$ cat src/rtl/modport_alu_pkg.sv
// modport_alu_pkg: opcode encoding and default datapath width shared by the ALU files.
`default_nettype none

package modport_alu_pkg;

    localparam int ALU_W = 32;

    typedef enum logic [2:0] {
        OP_ADD = 3'b000,
        OP_SUB = 3'b001,
        OP_AND = 3'b010,
        OP_OR  = 3'b011,
        OP_XOR = 3'b100,
        OP_SLL = 3'b101,
        OP_SRA = 3'b110,
        OP_DIV = 3'b111
    } alu_op_e;

endpackage : modport_alu_pkg

`default_nettype wire

$ cat src/rtl/modport_alu_if.sv
// modport_alu_if: operand/opcode inputs and registered result/error outputs of the ALU.
`default_nettype none

interface modport_alu_if #(
    parameter int WIDTH = 32
);
    logic [WIDTH-1:0] A;
    logic [WIDTH-1:0] B;
    logic [2:0]       opcode;
    logic [WIDTH-1:0] Result;
    logic             Error;

    modport master (
        output A,
        output B,
        output opcode,
        input  Result,
        input  Error
    );

    modport slave (
        input  A,
        input  B,
        input  opcode,
        output Result,
        output Error
    );
endinterface : modport_alu_if

`default_nettype wire

$ cat src/rtl/modport_alu_core.sv
// modport_alu_core: purely combinational ALU function, (A, B, opcode) -> (res, err).
`default_nettype none

module modport_alu_core
    import modport_alu_pkg::*;
#(
    parameter int WIDTH = ALU_W
) (
    input  wire logic [WIDTH-1:0] a_i,
    input  wire logic [WIDTH-1:0] b_i,
    input  wire logic [2:0]       opcode_i,
    output logic      [WIDTH-1:0] res_o,
    output logic                  err_o
);

    localparam logic [WIDTH-1:0] MIN_INT = {1'b1, {(WIDTH-1){1'b0}}};

    logic [WIDTH-1:0] sum;
    logic [WIDTH-1:0] diff;
    logic [4:0]       shamt;
    alu_op_e          op;

    assign sum   = a_i + b_i;
    assign diff  = a_i - b_i;
    assign shamt = b_i[4:0];
    assign op    = alu_op_e'(opcode_i);

    always_comb begin
        res_o = '0;
        err_o = 1'b0;
        unique case (op)
            OP_ADD: begin
                res_o = sum;
                err_o = (a_i[WIDTH-1] == b_i[WIDTH-1]) && (sum[WIDTH-1] != a_i[WIDTH-1]);
            end
            OP_SUB: begin
                res_o = diff;
                err_o = (a_i[WIDTH-1] != b_i[WIDTH-1]) && (diff[WIDTH-1] != a_i[WIDTH-1]);
            end
            OP_AND: res_o = a_i & b_i;
            OP_OR:  res_o = a_i | b_i;
            OP_XOR: res_o = a_i ^ b_i;
            OP_SLL: res_o = a_i << shamt;
            OP_SRA: res_o = $signed(a_i) >>> shamt;
            OP_DIV: begin
                // The two undefined quotients are trapped before the divider sees them.
                if (b_i == '0) begin
                    res_o = '0;
                    err_o = 1'b1;
                end else if ((a_i == MIN_INT) && (b_i == '1)) begin
                    res_o = MIN_INT;
                    err_o = 1'b1;
                end else begin
                    res_o = $signed(a_i) / $signed(b_i);
                end
            end
            default: begin
                res_o = '0;
                err_o = 1'b0;
            end
        endcase
    end

endmodule : modport_alu_core

`default_nettype wire

$ cat src/rtl/modport_alu.sv
// modport_alu: single-cycle registered ALU; result and error flag register together.
`default_nettype none

module modport_alu
    import modport_alu_pkg::*;
#(
    parameter int WIDTH = ALU_W
) (
    input  wire logic    clk,
    input  wire logic    rst,
    modport_alu_if.slave bus
);

    logic [WIDTH-1:0] result_d;
    logic [WIDTH-1:0] result_q;
    logic             error_d;
    logic             error_q;

    modport_alu_core #(
        .WIDTH (WIDTH)
    ) u_core (
        .a_i      (bus.A),
        .b_i      (bus.B),
        .opcode_i (bus.opcode),
        .res_o    (result_d),
        .err_o    (error_d)
    );

    always_ff @(posedge clk) begin
        if (rst) begin
            result_q <= '0;
            error_q  <= 1'b0;
        end else begin
            result_q <= result_d;
            error_q  <= error_d;
        end
    end

    assign bus.Result = result_q;
    assign bus.Error  = error_q;

endmodule : modport_alu

`default_nettype wire

$ cat src/flat_wrapper.sv
// flat-port wrapper written by rule: the top's interface ports become plain ports
module modport_alu_flat import modport_alu_pkg::*;
#(
    parameter int WIDTH = ALU_W
)
  (clk, rst, bus_A, bus_B, bus_opcode, bus_Result, bus_Error);
  modport_alu_if #(.WIDTH(WIDTH)) bus_i ();
  input  wire logic clk;
  input  wire logic rst;
  input wire logic [$bits(bus_i.A)-1:0] bus_A;
  input wire logic [$bits(bus_i.B)-1:0] bus_B;
  input wire logic [$bits(bus_i.opcode)-1:0] bus_opcode;
  output wire logic [$bits(bus_i.Result)-1:0] bus_Result;
  output wire logic [$bits(bus_i.Error)-1:0] bus_Error;
  assign bus_i.A = bus_A;
  assign bus_i.B = bus_B;
  assign bus_i.opcode = bus_opcode;
  assign bus_Result = bus_i.Result;
  assign bus_Error = bus_i.Error;
  modport_alu #(.WIDTH(WIDTH)) u_core (.clk(clk), .rst(rst), .bus(bus_i));
endmodule
$ cat config.mk
export PLATFORM = asap7
export DESIGN_NAME = modport_alu_flat
export DESIGN_NICKNAME = d
export VERILOG_FILES = /design/src/rtl/modport_alu_pkg.sv /design/src/rtl/modport_alu_if.sv /design/src/rtl/modport_alu_core.sv /design/src/rtl/modport_alu.sv /design/src/flat_wrapper.sv
export SDC_FILE = /design/constraint.sdc
export NUM_CORES = 2
export LEC_CHECK = 0
export BUFFER_PORTS_ARGS = -buffer_cell BUFx2_ASAP7_75t_R
export CAP_MARGIN = 20
export CORE_MARGIN = 1.2
export CORE_UTILIZATION = 50
export CORNER = WC
export CTS_CLUSTER_DIAMETER = 8
export DETAILED_ROUTE_END_ITERATION = 7
export PLACE_DENSITY = 0.77
export SYNTH_ARGS = -nofsm -noshare
export SYNTH_HDL_FRONTEND = slang
export SYNTH_SLANG_ARGS = --single-unit
$ cat constraint.sdc
# times in ps, capacitances in fF
create_clock -name clk -period 26730 [get_ports clk]
set_clock_uncertainty 10 [all_clocks]
set_input_delay 0 -clock clk [delete_from_list [all_inputs] [get_ports clk]]
set_output_delay 0 -clock clk [all_outputs]
set_load 10 [all_outputs]
Word-level counts from Yosys, hierarchy flattened --
Index checks and enable logic that the tools add are counted.
Storage, ports and cells: flip-flop bits (word level) 33, input port bits 69, RAM bits 0, ROM bits 0, output and inout port bits 33, memories 0, logic and storage cells 34, bits in latches 0
Operators by class: add/subtract/negate cells 2, mux-type cells 6, equality and inequality tests 13, divide/modulo/power cells 1, bitwise operators 3, shift-type cells 2, $lt $le $gt $ge 0, reduce and logical (&&, ||, !) cells 5, $mul 0
Operators by type and width (count):
- $pmux W32 S8 | 1
- $eq A32 B32 Y1 const B | 2
- $mux W32 | 2
- $add A32 B32 Y32 | 1
- $and A32 B32 Y32 | 1
- $div A32 B32 Y32 | 1
- $logic_not A32 Y1 | 1
- $or A32 B32 Y32 | 1
- $shl A32 B5 Y32 | 1
- $sshr A32 B5 Y32 | 1
- $sub A32 B32 Y32 | 1
- $xor A32 B32 Y32 | 1
- $eq A3 B3 Y1 const B | 4
- $eq A3 B2 Y1 const B | 2
- $eq A3 B1 Y1 const B | 1
- $logic_and A1 B1 Y1 | 3
- $logic_not A3 Y1 | 1
- $ne A1 B1 Y1 | 3
- $pmux W1 S3 | 1
- $mux W1 | 2
- $eq A1 B1 Y1 | 1

Longest topological paths before layout --
word-level depth 5, mapped depth 271, mapped depth without buffers 226

Cells and area by module --
Synthesis repeated with hierarchy kept, for this count alone.
Second synthesis, totals: cells, all modules 8221, area total of the unflattened synthesis 945.323 µm²
Modules (own cells, without submodules):
- modport_alu_core | area an instance 928.731 µm², cells each 8118, times used 1, sequential area each 0.000 µm²
- modport_alu | area an instance 16.592 µm², cells each 103, times used 1, sequential area each 9.623 µm²

Least setup slack after synthesis --
OpenSTA, ideal clock, no wires.
path kind input -> register, from input port bus_B[3], to register u_core.result_q[16], in the netlist u_core.bus.Result[16], data required time 26691.7 ps, path buffers 31, arrival time 12114.5 ps, cell stages on the path 257, setup time 28.3 ps, path slack 14577.2 ps, cell sequence BUFx4f OR5x1 BUFx6f OR3x1 BUFx4f OA21x2 XNOR2x1 AND4x2 AND5x1 AND3x1 OA31x2 OA21x2 XOR2x2 FAx1 AOI211x1 OA31x2 XNOR2x1 OR5x1 (+221 left out) NOR3x2 OR3x2 BUFx6f BUFx6f OA21x2 XNOR2x1 AO22x2 AO21x1 AO32x1 AO21x1 AO22x1 AO221x1 BUFx6f BUFx12f OR4x1 AND2x2 XNOR2x2 AO22x2
Between the ends: cells in the longest elaborated chain, start to end 5, elaborated cells on any way between the ends 11, classes of those cells add/sub: 2; div: 1; eq/ne: 1; shift: 2; mux: 3; reduce/logical: 2
Ends and longest elaborated chain:
- start: declaration | RTL line flat_wrapper.sv:11 | input wire logic [$bits(bus_i.B)-1:0] bus_B;
- parallel branches: the longest is 4 deep, another holds $div A32 B32 Y32
- $pmux W32 S8 * | RTL line modport_alu_core.sv:31 | unique case (op)
- end signal: assignment | RTL line modport_alu.sv:34 | result_q <= result_d;
- end: declaration | RTL line modport_alu.sv:15 | logic [WIDTH-1:0] result_q;
Every way passes the cells marked *. A chain may end at the register's enable or synchronous reset.

Worst setup path after layout --
from input port bus_B[3], to register u_core.result_q[20], in the netlist u_core.bus.Result[20]
The elaborated chain is that of the path after synthesis.

==> results by stage <==
Outcome:
- The run finished with clean final reports.

Setup path:
- In this run the worst path has a maximum fanout of 48.
- The delay contributed by the slowest stage of the critical path is 145 ps.
- The critical path required time is 26,774 ps.
- The critical path start-end classification is in -> reg.
- By instance count, the cell type seen most on the critical path is XNOR2x2_ASAP7_75t_R.
- The startpoint kind of the worst setup timing path is an input pin.
- The launching element of the worst setup path is bus_B[3].
- For this design, the slowest cell found on the critical path is AND3x1_ASAP7_75t_R.
- Data on the critical path arrives at its endpoint at roughly 15,000 ps.
- The endpoint class of the critical path is a flip-flop.

Yosys:
- For this run, the number of Yosys warnings is 1.
- For this run, the leading register cell type out of synthesis is DFFHQNx1_ASAP7_75t_R.
- The gate count of the mapped netlist is 7,997.
- The post-synth net total is 8,079.
- The cell area after synthesis is 946.2 um2.
- The post-synthesis register bit count is 33.
- The sequential share of the synthesized area is under 10%.
- The mean post-synth cell area is 0.1183 um2.
- The fraction of registers with async set/reset is 0%.
- The number of distinct standard cells referenced by the synthesized netlist is 74.

Detailed routing:
- The first TritonRoute pass finished after 7 iterations.
- Wire segments on M4 add up to slightly above 5 mm in the final route.
- The post-route DRC violation count is 0.
- The final wirelength is ~29 mm.
- The number of routed nets with antenna violations is 0.
- The overall via count from detail_route is 80.10k.
- The number of DRC markers in iteration 0 is roughly 1.9k.
- For this block, wires on M2 add up to 8.531 mm.
- Dividing the detail-routed wire length by the instance count gives 3.632 um.
- Detailed routing placed a total of 13.90 mm of wire on M3.
- Dividing the detail-routed via count by the number of cells gives 9.949.

Min path:
- The origin of the worst min-delay path is rst.
- Along the worst hold path, the cell count comes to 3.
- The worst hold-check path type is in -> reg.

STA:
- The share of the cycle needed by the critical path after routing is between 50% and 60%.
- Setup violations remaining at the end of the flow were counted as 0.
- Setup repair after global routing left no endpoint under its margin.
- The time the worst path needs with I/O delays and setup is approximately 14,000 ps.
- The highest clock rate is 0.06907 GHz.
- The count of endpoints failing hold in the final timing report is 0.
- Headroom to the max-slew limit came out at under 10%.
- The max-slew violation count is 0.
- The final-layout setup total negative slack is 0 ps.
- The actual slew at the worst max-slew pin is 288.5 ps.

Floorplan:
- The floorplan has 160 rows.
- The die extent in y is ~46 um.
- The floorplan step set the die width to around 46 um.
- The floorplan step defined a die boundary enclosing between 2000 and 2500 um2.
- The starting utilization of the core area is between 50% and 60%.
- The core area is 1876 um2.
- The top-level port count is 102.

Clock tree:
- The count of H-tree levels built during CTS is 2.
- After clock tree synthesis, the clock-pin slew on the worst setup and hold paths is around 17 ps.
- Buffers inserted during clock tree synthesis total 5.
- The number of setup buffers added after CTS is 0.
- The root buffer cell chosen for the clock tree is BUFx16f_ASAP7_75t_R.
- The number of buffers between clock root and the deepest sink is 2.
- Counting every sink on the clock net gives 33.
- TritonCTS built the clock tree.

Cells and area:
- Of the cells placed in the final design, the portion with a size suffix greater than 1 is between 50 and 60%.
- The number of antenna diodes in the final layout is 0.
- The finished cells cover roughly 900 um2.
- Once layout is complete, the utilization of the core stands at between 40% and 50%.
- In the final design database the tool counted 7,731 nets.
- From synthesis to final layout, the design area changed by -4.439%.
- Fill cells in the final layout number approximately 9.3k.

Global routing:
- The aggregate global routing overflow is 0.
- The largest net degree at the start of global routing is 65.
- The via count of the first global-routing pass was just under 70k.
- The global-route wire length before repair is 41.24 mm.
- The overall fraction of global-route tracks in use is 15.68%.

Pwr:
- The worst vdd rail ir drop is between 0.05 and 0.06 mV.
- The leakage component of the power is about 10000 nW.
- For this design the ratio of total power to cell area is 94.89 nW/um2.

Flow run:
- The number of maximum-capacitance violations is 0.

Placement:
- In this run the tool buffered the top-level ports with 101 buffer cells.
- The placed wire-length estimate is 23.21 mm.
- The placer's final routability congestion estimate is 0.7083.
- In this run the cell area measured after placement is between 900 and 1000 um2.
[cell usage in the layout (no fill, tap or decap), types with 43 or more instances in the layout]
cell type | synthesis | routed
AO32x1_ASAP7_75t_R | 54 | 53
NAND2x1_ASAP7_75t_R | 536 | 536
OR3x1_ASAP7_75t_R | 257 | 257
AO221x1_ASAP7_75t_R | 91 | 91
BUFx2_ASAP7_75t_R | 144 | 152
AOI211x1_ASAP7_75t_R | 68 | 68
XNOR2x1_ASAP7_75t_R | 129 | 129
AO211x2_ASAP7_75t_R | 71 | 71
XNOR2x2_ASAP7_75t_R | 968 | 968
OA21x2_ASAP7_75t_R | 491 | 491
AND4x1_ASAP7_75t_R | 65 | 65
AO21x1_ASAP7_75t_R | 612 | 612
AND4x2_ASAP7_75t_R | 53 | 53
AND3x1_ASAP7_75t_R | 256 | 256
AND3x2_ASAP7_75t_R | 58 | 58
OR2x4_ASAP7_75t_R | 44 | 44
NOR2x1_ASAP7_75t_R | 267 | 267
MAJx2_ASAP7_75t_R | 417 | 417
INVx1_ASAP7_75t_R | 379 | 374
NAND3x1_ASAP7_75t_R | 75 | 75
OR2x2_ASAP7_75t_R | 183 | 183
AO21x2_ASAP7_75t_R | 111 | 111
OAI21x1_ASAP7_75t_R | 210 | 210
AO31x2_ASAP7_75t_R | 55 | 55
XOR2x2_ASAP7_75t_R | 123 | 123
OA211x2_ASAP7_75t_R | 226 | 226
OA31x2_ASAP7_75t_R | 90 | 90
AOI21x1_ASAP7_75t_R | 235 | 235
AND2x4_ASAP7_75t_R | 95 | 95
NAND2x2_ASAP7_75t_R | 44 | 44
NOR3x1_ASAP7_75t_R | 47 | 47
AND2x2_ASAP7_75t_R | 532 | 532
AO22x1_ASAP7_75t_R | 43 | 43
OR4x1_ASAP7_75t_R | 69 | 69
[kinds of logic (layout without fill, tap and decap cells)]
family / after synthesis / after routing / synth area share (%)
flops: 33 / 33 / 1.017
simple gates: 2769 / 2769 / 28.93
fa+ha+maj: 442 / 442 / 6.248
compound gates: 2582 / 2582 / 33.30
buf+inv: 947 / 600 / 9.552
xor+xnor: 1224 / 1224 / 20.95
[final timing paths]
kind                               endpoint
worst max-delay path  u_core.bus.Result[20]
worst min-delay path   u_core.bus.Result[8]
[what timing repair did]
item,4_1_cts,5_1_grt
resized for setup,0,0
endpoints found under the hold margin,2,0
hold buffers,1,0
[metal layers]
| layer | vias to the layer above | part of all wire [%] | global-route usage (%) |
|---|---|---|---|
| M6 | 14 | 0.52 | 0.4705 |
| M5 | 82 | 4.8 | 4.472 |
| M1 | 27790 | - | - |
| M7 | - | 0.26 | 0.3381 |
| M3 | 7758 | 48 | 31.87 |
| M4 | 1002 | 18 | 6.348 |
| M2 | 43450 | 29 | 33.08 |
[through the flow]
stage | power, mW | hold slack [ps] | worst slack (ps) | std cells
final | 0.08580 | 14.33 | 12252 | 8051
after global routing | 0.08763 | 12.03 | 11996 | 8051
after CTS | 0.08459 | 7.477 | 12526 | 8051
after detailed placement | 0.08209 | 53.65 | 12475 | 8042
after global placement | 0.08152 | 54.22 | 12709 | 8042
after floorplan | 0.07780 | -18.68 | 14577 | 7997
[cell usage after synthesis (226+ instances only)]
cell type            instances  area share (%)
AOI21x1_ASAP7_75t_R        235             2.9
OA211x2_ASAP7_75t_R        226             2.8
INVx1_ASAP7_75t_R          379             1.8
MAJx2_ASAP7_75t_R          417             5.8
AO21x1_ASAP7_75t_R         612             5.7
OA21x2_ASAP7_75t_R         491             5.3
NOR2x1_ASAP7_75t_R         267             2.5
XNOR2x2_ASAP7_75t_R        968              16
NAND2x1_ASAP7_75t_R        536             5.0
AND2x2_ASAP7_75t_R         532             4.9
OR3x1_ASAP7_75t_R          257             2.4
AND3x1_ASAP7_75t_R         256             2.4
[where the power goes]
part	internal [mW]	switching [mW]
clock network	0.00155	0.000707
registers	0.00137	0.000132
logic	0.0354	0.0367
[worst max-delay path, delay by kind of cell]
kind	cells	cell delay, ps
fa+ha+maj	9	525
xor+xnor	27	1685
buf+inv	15	1012
simple gates	63	4360
compound gates	115	6740
[state kept, by name, indices dropped and copies added, names as in the netlist]
signal             cells
u_core.bus.Result     32
u_core.bus.Error       1
[final cells by class]
class	count	area (um2)	area share, %
multi-input cells	7017	846.2	93.59
inverters	388	17.71	1.959
repair buffers	204	16.50	1.825
well taps	401	11.69	1.293
flip-flops and latches	33	9.623	1.064
clock buffers	8	2.449	0.2709
No activity file was read; power rests on OpenSTA's default activity.
